===== config.mk =====
export PLATFORM = ihp-sg13g2
export DESIGN_NAME = pipe_alu
export DESIGN_NICKNAME = d
export VERILOG_FILES = /design/src/rtl/pipe_alu_pkg.sv /design/src/rtl/pipe_alu_mul.sv /design/src/rtl/pipe_alu.sv
export SDC_FILE = /design/constraint.sdc
export NUM_CORES = 1
export LEC_CHECK = 0
export ABC_AREA = 1
export BUFFER_PORTS_ARGS = -buffer_cell sg13g2_buf_2
export CORE_ASPECT_RATIO = 0.7
export CORE_UTILIZATION = 60
export CTS_BUF_LIST = sg13g2_buf_8
export DETAILED_ROUTE_END_ITERATION = 7
export PLACE_DENSITY = 0.82
export SYNTH_ARGS = -nofsm -noshare
export SYNTH_HDL_FRONTEND = slang
export SYNTH_HIERARCHICAL = 1
export SYNTH_SLANG_ARGS = --single-unit

===== constraint.sdc =====
create_clock -name clk -period 1.5 [get_ports clk]
set_input_delay 0 -clock clk [delete_from_list [all_inputs] [get_ports clk]]
set_output_delay 0 -clock clk [all_outputs]
set_load 0.01 [all_outputs]

===== src/rtl/pipe_alu_pkg.sv =====
// rtl/pipe_alu_pkg.sv - shared command codes, flag bit positions and state type for pipe_alu
package pipe_alu_pkg;

  localparam logic [3:0] CMD_ADD    = 4'd0;
  localparam logic [3:0] CMD_SUB    = 4'd1;
  localparam logic [3:0] CMD_AND    = 4'd2;
  localparam logic [3:0] CMD_OR     = 4'd3;
  localparam logic [3:0] CMD_XOR    = 4'd4;
  localparam logic [3:0] CMD_NOR    = 4'd5;
  localparam logic [3:0] CMD_NOT    = 4'd6;
  localparam logic [3:0] CMD_SLL    = 4'd7;
  localparam logic [3:0] CMD_SRL    = 4'd8;
  localparam logic [3:0] CMD_SRA    = 4'd9;
  localparam logic [3:0] CMD_INC    = 4'd10;
  localparam logic [3:0] CMD_DEC    = 4'd11;
  localparam logic [3:0] CMD_POPCNT = 4'd12;
  localparam logic [3:0] CMD_SLT    = 4'd13;
  localparam logic [3:0] CMD_MUL    = 4'd14;
  localparam logic [3:0] CMD_RSVD   = 4'd15;

  // flags = {neg, zero, carry, ovf}
  localparam int FLAG_NEG   = 3;
  localparam int FLAG_ZERO  = 2;
  localparam int FLAG_CARRY = 1;
  localparam int FLAG_OVF   = 0;

  typedef enum logic [1:0] {
    ST_IDLE = 2'd0,
    ST_BUSY = 2'd1,
    ST_DONE = 2'd2
  } state_t;

endpackage


===== src/rtl/pipe_alu_mul.sv =====
// rtl/pipe_alu_mul.sv - unsigned shift-add multiplier, one multiplier bit per cycle
module pipe_alu_mul #(
  parameter int N = 6
) (
  input  logic           clk,
  input  logic           rst_n,
  input  logic           start,
  input  logic [N-1:0]   a,
  input  logic [N-1:0]   b,
  output logic           done,
  output logic [2*N-1:0] product
);

  localparam int CW = $clog2(N + 1);
  localparam logic [CW-1:0] CNT_LAST = CW'(N);

  logic [CW-1:0]  cnt;
  logic           run;
  logic [2*N-1:0] mcand;
  logic [2*N-1:0] acc;
  logic [N-1:0]   mplier;

  // load operands on start, then add the shifted multiplicand for each set multiplier bit
  always_ff @(posedge clk or negedge rst_n) begin
    if (!rst_n) begin
      cnt    <= '0;
      run    <= 1'b0;
      mcand  <= '0;
      acc    <= '0;
      mplier <= '0;
    end else if (start) begin
      cnt    <= '0;
      run    <= 1'b1;
      mcand  <= {{N{1'b0}}, a};
      acc    <= '0;
      mplier <= b;
    end else if (run) begin
      if (cnt != CNT_LAST) begin
        if (mplier[0]) begin
          acc <= acc + mcand;
        end
        mcand  <= {mcand[2*N-2:0], 1'b0};
        mplier <= {1'b0, mplier[N-1:1]};
        cnt    <= cnt + 1'b1;
      end else begin
        // done is a single-cycle pulse; the parent captures the product in that cycle
        run <= 1'b0;
      end
    end
  end

  assign done    = run && (cnt == CNT_LAST);
  assign product = acc;

endmodule


===== src/rtl/pipe_alu.sv =====
// rtl/pipe_alu.sv - handshaked ALU with registered results; MUL present only with PIPE_ALU_MUL_EN
module pipe_alu
  import pipe_alu_pkg::*;
#(
  parameter int N = 6
) (
  input  logic         clk,
  input  logic         rst_n,
  input  logic         in_valid,
  output logic         in_ready,
  input  logic [N-1:0] A,
  input  logic [N-1:0] B,
  input  logic [3:0]   CMD,
  output logic         out_valid,
  input  logic         out_ready,
  output logic [N-1:0] Z,
  output logic [3:0]   flags,
  output logic         err
);

  localparam logic [N-1:0] N_W = N[N-1:0];

  state_t state, state_nxt;

  logic         accept;
  logic         is_mul;
  logic         accept_single;
  logic         mul_done;
  logic [N-1:0] shamt;

  logic [N-1:0] alu_z;
  logic         alu_c;
  logic         alu_v;
  logic         alu_err;
  logic [N:0]   sum;
  logic [N:0]   diff;
  logic [N-1:0] pc;

  assign accept        = (state == ST_IDLE) && in_valid;
  assign accept_single = accept && !is_mul;
  assign shamt         = B % N_W;

`ifdef PIPE_ALU_MUL_EN
  logic [2*N-1:0] product;

  assign is_mul = (CMD == CMD_MUL);

  pipe_alu_mul #(.N(N)) u_mul (
    .clk     (clk),
    .rst_n   (rst_n),
    .start   (accept && is_mul),
    .a       (A),
    .b       (B),
    .done    (mul_done),
    .product (product)
  );
`else
  // without the multiplier CMD 14 falls into the reserved path below
  assign is_mul   = 1'b0;
  assign mul_done = 1'b0;
`endif

  // state register
  always_ff @(posedge clk or negedge rst_n) begin
    if (!rst_n) begin
      state <= ST_IDLE;
    end else begin
      state <= state_nxt;
    end
  end

  // next-state and handshake outputs
  always_comb begin
    state_nxt = state;
    in_ready  = 1'b0;
    out_valid = 1'b0;
    case (state)
      ST_IDLE: begin
        in_ready = 1'b1;
        if (in_valid) begin
          state_nxt = is_mul ? ST_BUSY : ST_DONE;
        end
      end
      ST_BUSY: begin
        if (mul_done) begin
          state_nxt = ST_DONE;
        end
      end
      ST_DONE: begin
        out_valid = 1'b1;
        if (out_ready) begin
          state_nxt = ST_IDLE;
        end
      end
      default: state_nxt = ST_IDLE;
    endcase
  end

  // single-cycle datapath computed from the live inputs, sampled only on accept
  always_comb begin
    alu_z   = '0;
    alu_c   = 1'b0;
    alu_v   = 1'b0;
    alu_err = 1'b0;
    sum     = '0;
    diff    = '0;
    pc      = '0;
    case (CMD)
      CMD_ADD: begin
        sum   = {1'b0, A} + {1'b0, B};
        alu_z = sum[N-1:0];
        alu_c = sum[N];
        alu_v = (A[N-1] == B[N-1]) && (sum[N-1] != A[N-1]);
      end
      CMD_SUB: begin
        diff  = {1'b0, A} - {1'b0, B};
        alu_z = diff[N-1:0];
        alu_c = diff[N];
        alu_v = (A[N-1] != B[N-1]) && (diff[N-1] != A[N-1]);
      end
      CMD_AND: alu_z = A & B;
      CMD_OR:  alu_z = A | B;
      CMD_XOR: alu_z = A ^ B;
      CMD_NOR: alu_z = ~(A | B);
      CMD_NOT: alu_z = ~A;
      CMD_SLL: alu_z = A << shamt;
      CMD_SRL: alu_z = A >> shamt;
      CMD_SRA: alu_z = $signed(A) >>> shamt;
      CMD_INC: begin
        sum   = {1'b0, A} + {{N{1'b0}}, 1'b1};
        alu_z = sum[N-1:0];
        alu_c = sum[N];
        alu_v = !A[N-1] && sum[N-1];
      end
      CMD_DEC: begin
        diff  = {1'b0, A} - {{N{1'b0}}, 1'b1};
        alu_z = diff[N-1:0];
        alu_c = diff[N];
        alu_v = A[N-1] && !diff[N-1];
      end
      CMD_POPCNT: begin
        for (int i = 0; i < N; i++) begin
          pc = pc + {{(N-1){1'b0}}, A[i]};
        end
        alu_z = pc;
      end
      CMD_SLT: alu_z = {{(N-1){1'b0}}, ($signed(A) < $signed(B))};
      default: begin
        // reserved code, or MUL when the multiplier is not built
        alu_z   = '0;
        alu_err = 1'b1;
      end
    endcase
  end

  // result registers: loaded on a single-cycle accept or multiplier completion, held otherwise
  always_ff @(posedge clk or negedge rst_n) begin
    if (!rst_n) begin
      Z     <= '0;
      flags <= '0;
      err   <= 1'b0;
    end else if (accept_single) begin
      Z                 <= alu_z;
      flags[FLAG_NEG]   <= alu_z[N-1];
      flags[FLAG_ZERO]  <= (alu_z == '0);
      flags[FLAG_CARRY] <= alu_c;
      flags[FLAG_OVF]   <= alu_v;
      err               <= alu_err;
    end
`ifdef PIPE_ALU_MUL_EN
    else if ((state == ST_BUSY) && mul_done) begin
      Z                 <= product[N-1:0];
      flags[FLAG_NEG]   <= product[N-1];
      flags[FLAG_ZERO]  <= (product[N-1:0] == '0);
      flags[FLAG_CARRY] <= (product[2*N-1:N] != '0);
      flags[FLAG_OVF]   <= 1'b0;
      err               <= 1'b0;
    end
`endif
  end

endmodule


==> results.json, run 1 <==
{
  "cts_sinks": 11,
  "drt_iter0_drc": 284,
  "hold_class": "primary input to flip-flop",
  "seq_area_frac_synth_pct": 14.4,
  "rsz0062_at_grt": "false",
  "hold_start": "out_ready",
  "port_buffers": 32,
  "clock_skew_ps": 0.373,
  "path_class": "primary input to flip-flop",
  "antenna_found_initial": 0,
  "place_hpwl_um": 8480,
  "synth_area_per_cell_um2": 9.50,
  "crit_slowest_cell": "buf_2",
  "synth_cell_types": 26,
  "gp_congestion": 0.531,
  "period_share_pct": 90.0,
  "synthCells": 393,
  "cp_max_fo": 7,
  "clockRootBuffer": "buf_8",
  "power_mw": 1.23,
  "vias": 2806,
  "initial_core_util_pct": 62.1,
  "path_clk_slew_ps": 30,
  "grt_pass1_wl_um": 16200,
  "die_w_um": 129,
  "die-area_mm2": 0.0131,
  "period_needed_ps": 1350,
  "slowest_delay_ps": 130,
  "diodes": 0,
  "powerDensity_mw_per_mm2": 290,
  "grtUsageTotal_pct": 10.6,
  "crit_path_start": "B[5]",
  "setup_viol": 0,
  "finalNonFillerCells": 453,
  "drv_fanout": 0,
  "whs_ps": 30.5,
  "cts_tree": "done",
  "syn_nets": 413,
  "final_cell_area_mm2": 0.00425,
  "synth_comb_area_leader": "simple AND/OR/NAND/NOR gates",
  "cts_hold_buf": 0,
  "final_nets": 474,
  "hold_violations": 0,
  "synth_area_mm2": 0.00373,
  "status": "complete, no violations",
  "cts_buffers": 3,
  "grt_pass1_vias": 2719,
  "placed_area_mm2": 0.00412,
  "crit_path_end_kind": "flip-flop",
  "htreeDepth": 1,
  "drtAntennaViolNets": 0,
  "area_growth_pct": 13.9,
  "core_mm2": 0.00601,
  "synth-seq-cells": 11,
  "place_ws_ps": -39.9,
  "die_y_um": 101,
  "firstDrtPassIters": 5,
  "path_cells": "buf_2 -> o21ai_1 -> buf_2 -> nand2_1 -> nand2_1 -> nand2_2 -> nand2_2 -> nand2_2 -> nand2_2 -> nand2_2 -> buf_2 -> nand2_1 -> nand2b_1 -> nand2_1 -> nand2_1 -> nand2_1 -> nand2_1 -> nor2_2 -> nand3_1 -> nand2_1",
  "cp_common_cell": "nand2_1",
  "maxCapViolCount": 0,
  "wl_per_cell_um": 22.2,
  "muxShareOfSynthArea_pct": 1.94,
  "grt-ovfl-total": 0,
  "path_buf_inv": 3,
  "crit_required_ps": 1510,
  "r2r_start": "state[1]",
  "num_rows": 17,
  "clock_latency_ps": 130,
  "pin_count": 33,
  "cts_buffer_depth": 2,
  "taps": 0,
  "dpl.cell_count": 443,
  "drive_gt1_share_pct": 17.7,
  "vias_per_cell": 6.19,
  "ys_warn_count": 3,
  "critical-path-top-delay-family": "simple AND/OR/NAND/NOR gates",
  "peakVddDrop_v": 0.0104,
  "drv_slew": 0,
  "setup_slack_ps": 150,
  "power.leakage_nw": 123,
  "drc_errors": 0,
  "wl_um": 10100,
  "synthXorXnorAreaFrac_pct": 1.56,
  "yosys.area_share.simple_pct": 55.7,
  "grt_start_max_net_pins": 9,
  "max_freq_ghz": 0.741,
  "start_kind": "primary input",
  "tightest_slew_ps": 428,
  "crit_arrival_ps": 1360,
  "slew_headroom_pct": 82.9,
  "synth_compound_area_share_pct": 14.9
}
per-stage QoR:
stage / util [%] / TNS [ps]
after floorplan: - / 0
after global placement: 68.5 / 0
after detailed placement: 68.5 / -39.9
after CTS: 69.8 / 0
after global routing: 70.7 / 0
final: 70.7 / 0
cells by family after synthesis:
logic type      after synthesis
simple gates                248
buf+inv                      68
compound gates               58
flops                        11
xor+xnor                      4
mux                           4
cells in the mapped netlist:
cell type	n	area (um2)
a21o_1	2	25.4
a21oi_1	22	200
a21oi_2	1	14.5
a22oi_1	9	97.6
buf_1	4	29.0
buf_2	1	9.07
buf_8	2	47.2
dfrbpq_1	11	539
inv_1	54	294
inv_2	7	50.8
mux2_1	4	72.6
nand2_1	90	653
nand2_2	26	283
nand2b_1	9	81.6
nand2b_2	1	14.5
nand3_1	43	390
nand4_1	4	43.5
nor2_1	49	356
nor2_2	4	43.5
nor2b_1	4	36.3
nor3_1	15	136
nor3_2	1	16.3
nor4_1	1	10.9
o21ai_1	24	218
or3_1	1	12.7
xnor2_1	4	58.1
layout make-up:
cell class,count,area (um2)
repair buffers,63,521
multi-input cells,314,2770
inverters,61,345
fillers,353,1760
clock buffers,3,70.8
flip-flops and latches,11,539
clock inverters,1,5.44
per-layer routing:
metal	up-vias	global-route usage, %	routed length [um]
Metal5	-	0	118
Metal4	9	0.449	829
Metal3	165	18.8	4790
Metal2	1236	23.4	4310
Metal1	1396	-	-
final timing paths:
check                      depth (start not counted)  slack [ps]        to
min                                                2          30  state[1]
min reg2reg                                        2         290  flags[1]
max reg2reg                                       11         200  flags[2]
max                                               20         150  flags[2]
max in group asynchronous                          2        1140      Z[1]
min in group asynchronous                          1          70  flags[1]
state kept, by name, summed over array words and instances, names as in the netlist:
name and cells:
err 1, Z 6, state 1, flags 3
timing repair:
item,4_1_cts,5_1_grt
endpoints found under the setup margin,0,2
endpoints found under the hold margin,0,0
setup buffers,0,6
resized for setup,0,3
report_power, final:
part	internal (mW)	switching [mW]	total (mW)
clock network	0.149	0.0753	0.225
logic	0.193	0.306	0.499
registers	0.486	0.0233	0.510
total	0.829	0.404	1.23
cells in the final DEF, fill, tap and decap left out:
| cell | instances |
|---|---|
| nor2_1 | 48 |
| o21ai_1 | 24 |
| nor4_1 | 1 |
| mux2_1 | 4 |
| nand3_1 | 43 |
| nand4_1 | 4 |
| nand2_2 | 27 |
| a21oi_1 | 22 |
| a22oi_1 | 9 |
| inv_1 | 55 |
| buf_1 | 28 |
| nand2b_2 | 1 |
| inv_2 | 7 |
| nor2_2 | 5 |
| dfrbpq_1 | 11 |
| a21oi_2 | 1 |
| nor2b_1 | 4 |
| buf_8 | 3 |
| buf_2 | 35 |
| a21o_1 | 2 |
| nand2b_1 | 9 |
| xnor2_1 | 4 |
| nor3_1 | 15 |
| or3_1 | 1 |
| nand2_1 | 89 |
| nor3_2 | 1 |
Power figures use the tool's default switching activity.
==> run 2: changes to the inputs <==
--- a/config.mk
+++ b/config.mk
@@ -11,6 +11,7 @@
 export CORE_UTILIZATION = 60
 export CTS_BUF_LIST = sg13g2_buf_8
 export DETAILED_ROUTE_END_ITERATION = 7
+export MAX_ROUTING_LAYER = Metal4
 export PLACE_DENSITY = 0.82
 export SYNTH_ARGS = -nofsm -noshare
 export SYNTH_HDL_FRONTEND = slang
==> results.json, run 2 (same netlist as run 1, synthesis figures left out) <==
{
  "status": "complete, no violations",
  "clock_latency_ps": 130,
  "r2r_start": "state[1]",
  "wl_metal4_um": 776,
  "drc_errors": 0,
  "regMostFlops": "Z",
  "clockRootBuffer": "buf_8",
  "whs_ps": 29.0,
  "pwr-share-comb_pct": 40.5,
  "pin_count": 33,
  "slew_headroom_pct": 83.7,
  "final_cell_area_mm2": 0.00425,
  "place_hpwl_um": 8480,
  "multi_input_area_mm2": 0.00277,
  "power_switching_uw": 406,
  "path_class": "primary input to flip-flop",
  "antenna_found_initial": 0,
  "max_freq_ghz": 0.737,
  "final_nets": 474,
  "cts_hold_buf": 0,
  "drt_iter0_drc": 302,
  "power_frac_seq_pct": 41.3,
  "wl_metal2_um": 4400,
  "initial_core_util_pct": 62.1,
  "tns_ps": 0,
  "cts_sinks": 11,
  "firstDrtPassIters": 4,
  "rsz0062_at_grt": "false",
  "power.leakage_nw": 123,
  "largest_register_ffs": 6,
  "peakVddDrop_v": 0.0103,
  "htreeDepth": 1,
  "cts_buffers": 3,
  "period_needed_ps": 1360,
  "p_int_uw": 829,
  "taps": 0,
  "diodes": 0,
  "die_w_um": 129,
  "area_growth_pct": 13.9,
  "final_common_cell": "nand2_1",
  "reg2regPathDepth": 11,
  "port_buffers": 32,
  "hold_class": "primary input to flip-flop",
  "core_mm2": 0.00601,
  "path_clk_slew_ps": 30,
  "setup_viol": 0,
  "wl_per_cell_um": 22.3,
  "utilization_pct": 70.7,
  "regToRegSetupSlack_ps": 170,
  "drtAntennaViolNets": 0,
  "grtUsageTotal_pct": 14.6,
  "hold_violations": 0,
  "maxCapViolCount": 0,
  "vias_per_cell": 6.13,
  "wl_metal3_um": 4910,
  "num-fill-cells": 353,
  "reg2reg_to": "flags[2]",
  "crit_required_ps": 1510,
  "vias": 2779,
  "num_rows": 17,
  "start_kind": "primary input",
  "clkPwrFrac_pct": 18.2,
  "placed_area_mm2": 0.00412,
  "grt-ovfl-total": 0,
  "cts_tree": "done",
  "tightest_slew_ps": 408,
  "gp_congestion": 0.661,
  "crit_arrival_ps": 1370,
  "seq_area_um2": 539,
  "grt_pass1_vias": 2733,
  "crit_path_start": "B[5]",
  "die-area_mm2": 0.0131,
  "cp_max_fo": 8,
  "grt_pass1_wl_um": 16300,
  "powerDensity_mw_per_mm2": 291,
  "switching_share_pct": 32.9,
  "drive_gt1_share_pct": 17.7,
  "crit_path_end_kind": "flip-flop",
  "die_y_um": 101,
  "grt_start_max_net_pins": 9,
  "drv_slew": 0,
  "crit_path_end": "flags[2]",
  "cts_buffer_depth": 2,
  "clock_skew_ps": 0.924,
  "drv_fanout": 0,
  "wl_um": 10100,
  "layout_common_cells": "nand2_1, inv_1, nor2_1",
  "period_share_pct": 90.5,
  "largestRegisters": "Z: 6 flops, flags: 3 flops"
}
run 2: final cells by class:
type / instances / share of cell area, %
multi-input cells: 314 / 65.2
flip-flops and latches: 11 / 12.7
repair buffers: 63 / 12.2
inverters: 61 / 8.11
clock buffers: 3 / 1.66
clock inverters: 1 / 0.128
run 2: repair_timing:
item | 4_1_cts | 5_1_grt
setup buffers | 0 | 6
resized for setup | 0 | 3
endpoints found under the setup margin | 0 | 2
run 2: metrics by stage:
stage | std cells | total power, mW | setup WS, ps
floorplan | 393 | 0.814 | 320
global placement | 443 | 0.977 | 46.5
detailed placement | 443 | 0.990 | -39.9
CTS | 447 | 1.21 | 98.8
global route | 453 | 1.31 | 12.5
finish | 453 | 1.24 | 143
run 2: power groups by stage:
stage	clock [mW]	combinational, mW	sequential (mW)
after floorplan	0	0.292	0.523
after CTS	0.223	0.482	0.509
after global placement	0	0.466	0.510
after global routing	0.237	0.553	0.516
final	0.225	0.501	0.510
after detailed placement	0	0.478	0.512
run 2: worst max-delay path, stage by stage:
cell and delay [ps]:
buf_2 90, o21ai_1 90, buf_2 110, nand3_1 110, nand2_2 80, nand3_1 130
nand2_2 80, buf_2 130, inv_1 100, nand3_1 70, nand2_1 60, nand2_1 40
nand2_1 80, nor2_2 70, nand3_1 80, nand2_1 40
run 2: metal layers:
| metal | vias to the layer above | GRT usage (%) | share of wire [%] |
|---|---|---|---|
| Metal2 | 1210 | 23.5 | 44 |
| Metal5 | - | - | 0 |
| Metal1 | 1397 | - | - |
| Metal4 | 0 | 0.449 | 7.7 |
| Metal3 | 172 | 18.8 | 49 |
run 2: worst min path at each step:
stage | start | endpoint | slack (ps) | depth (start not counted)
final | out_ready | state[1] | 30 | 2
after global routing | out_ready | state[1] | 40 | 2
after CTS | out_ready | state[1] | 30 | 2
after detailed placement | out_ready | state[1] | 150 | 2
after global placement | out_ready | state[1] | 130 | 2
after floorplan | out_ready | state[1] | 70 | 1
==> run 3: changes to the inputs <==
--- a/config.mk
+++ b/config.mk
@@ -8,11 +8,11 @@
 export ABC_AREA = 1
 export BUFFER_PORTS_ARGS = -buffer_cell sg13g2_buf_2
 export CORE_ASPECT_RATIO = 0.7
-export CORE_UTILIZATION = 60
+export CORE_MARGIN = 20
+export CORE_UTILIZATION = 40
 export CTS_BUF_LIST = sg13g2_buf_8
 export DETAILED_ROUTE_END_ITERATION = 7
 export MAX_ROUTING_LAYER = Metal4
-export PLACE_DENSITY = 0.82
 export SYNTH_ARGS = -nofsm -noshare
 export SYNTH_HDL_FRONTEND = slang
 export SYNTH_HIERARCHICAL = 1
==> results.json, run 3 (same netlist as run 1, synthesis figures left out) <==
{
  "hold_end": "state[1]",
  "maxCapViolCount": 0,
  "diodes": 0,
  "cts_sinks": 11,
  "rsz0062_at_grt": "false",
  "slew_headroom_pct": 84.8,
  "cts_buffer_depth": 2,
  "area_growth_pct": 13.0,
  "path_class": "primary input to flip-flop",
  "whs_ps": 11.5,
  "antenna_found_initial": 0,
  "hold_violations": 0,
  "gp_congestion": 0.695,
  "drv_slew": 0,
  "clock_skew_ps": 0.580,
  "drt_iter0_drc": 237,
  "final_nets": 471,
  "crit_path_end_kind": "flip-flop",
  "reg2regPathDepth": 11,
  "cts_buffers": 3,
  "drive_gt1_share_pct": 16.7,
  "p_int_uw": 822,
  "wl_um": 10200,
  "grt_pass1_wl_um": 16300,
  "regMostFlops": "Z",
  "layout_common_cells": "nand2_1, inv_1, nor2_1",
  "grtUsageTotal_pct": 10.4,
  "powerDensity_mw_per_mm2": 288,
  "setup_viol": 0,
  "status": "complete, no violations",
  "switching_share_pct": 32.3,
  "clkPwrFrac_pct": 18.3,
  "slowest_delay_ps": 160,
  "worstHoldPathCells": 2,
  "tns_ps": 0,
  "cp_common_cell": "nand2_1",
  "die-area_mm2": 0.0188,
  "cts_resized": 0,
  "cts_tree": "done",
  "vias_per_cell": 5.94,
  "final_common_cell": "nand2_1",
  "power_frac_seq_pct": 41.8,
  "hold_start": "out_ready",
  "reg2reg_to": "flags[2]",
  "period_share_pct": 90.8,
  "num_rows": 20,
  "largest_register_ffs": 6,
  "initial_core_util_pct": 42.9,
  "place_hpwl_um": 8950,
  "firstDrtPassIters": 4,
  "die_y_um": 121,
  "grt_start_max_net_pins": 9,
  "core_mm2": 0.00871,
  "taps": 0,
  "hold_class": "primary input to flip-flop",
  "cts_hold_buf": 0,
  "setup_slack_ps": 137,
  "path_clk_slew_ps": 30,
  "cp_max_fo": 7,
  "postCtsSetupBuffers": 0,
  "power_switching_uw": 392,
  "period_needed_ps": 1360,
  "drv_fanout": 0,
  "r2r_start": "state[1]",
  "path_cells": "buf_2 -> o21ai_1 -> nand2_1 -> nand2_1 -> nand2_2 -> nand2_2 -> nand2_2 -> nand2_2 -> nand2_2 -> buf_1 -> nand2_1 -> nand2b_1 -> nand2_1 -> nand2_1 -> nand2_1 -> nand2_1 -> nor2_1 -> nand3_1 -> nand2_1",
  "utilization_pct": 48.4,
  "vias": 2675,
  "grt-ovfl-total": 0,
  "regToRegSetupSlack_ps": 260,
  "drtAntennaViolNets": 0,
  "die_w_um": 155,
  "wl_per_cell_um": 22.6,
  "place_ws_ps": 17.9,
  "htreeDepth": 1,
  "port_buffers": 32,
  "peakVddDrop_v": 0.00400,
  "tightest_slew_ps": 382,
  "start_kind": "primary input",
  "pin_count": 33,
  "power.leakage_nw": 289,
  "crit_required_ps": 1510,
  "clockRootBuffer": "buf_8",
  "crit_slowest_cell": "o21ai_1",
  "largestRegisters": "Z: 6 flops, flags: 3 flops",
  "pwr-share-comb_pct": 39.9,
  "crit_arrival_ps": 1370,
  "max_freq_ghz": 0.734,
  "clock_latency_ps": 120,
  "grt_pass1_vias": 2735,
  "drc_errors": 0
}
-- run 3: cell types whose count changed in the layout (fill, tap and decap cells not counted) --
cell	previous run	this run
nand2_1	89	90
nor2_1	48	49
nand2_2	27	26
buf_2	35	32
nor2_2	5	4
-- run 3: worst max-delay path by stage --
stage / from / endpoint / cells past startpoint
after global routing: B[5] / flags[2] / 18
final: B[5] / flags[2] / 19
after CTS: B[5] / flags[2] / 19
after floorplan: state[1] / flags[2] / 11
after detailed placement: B[5] / flags[2] / 19
after global placement: B[5] / flags[2] / 19
-- run 3: critical path: cells and delay by family --
kind	cells	cell delay, ps
buffers and inverters	2	240
AO/OA/AOI/OAI	1	160
AND/OR/NAND/NOR	16	950
-- run 3: final cells by class --
class | count | area, um2
Clock inverter | 1 | 5.44
Inverter | 61 | 345
Timing Repair Buffer | 60 | 494
Sequential cell | 11 | 539
Clock buffer | 3 | 70.8
Multi-Input combinational cell | 314 | 2760
Fill cell | 585 | 4490
-- run 3: layer usage --
| layer | GRT usage, % | routed length [um] | vias up |
|---|---|---|---|
| Metal5 | - | 0 | - |
| Metal1 | - | - | 1389 |
| Metal3 | 13.9 | 5280 | 98 |
| Metal2 | 15.9 | 4470 | 1188 |
| Metal4 | 0 | 425 | 0 |
-- run 3: metrics by stage --
stage / area [um2] / power [mW] / cells
2_1_floorplan: 3730 / 0.814 / 393
3_3_place_gp: 4140 / 0.986 / 446
3_5_place_dp: 4140 / 0.992 / 446
4_1_cts: 4220 / 1.22 / 450
5_1_grt: 4220 / 1.28 / 450
6_report: 4220 / 1.21 / 450
-- run 3: power by group through the flow --
stage / Clock [mW] / Combinational, mW / Sequential (mW)
CTS: 0.226 / 0.483 / 0.508
detailed placement: 0 / 0.480 / 0.512
global placement: 0 / 0.477 / 0.509
global route: 0.232 / 0.536 / 0.512
finish: 0.223 / 0.484 / 0.507
floorplan: 0 / 0.292 / 0.523
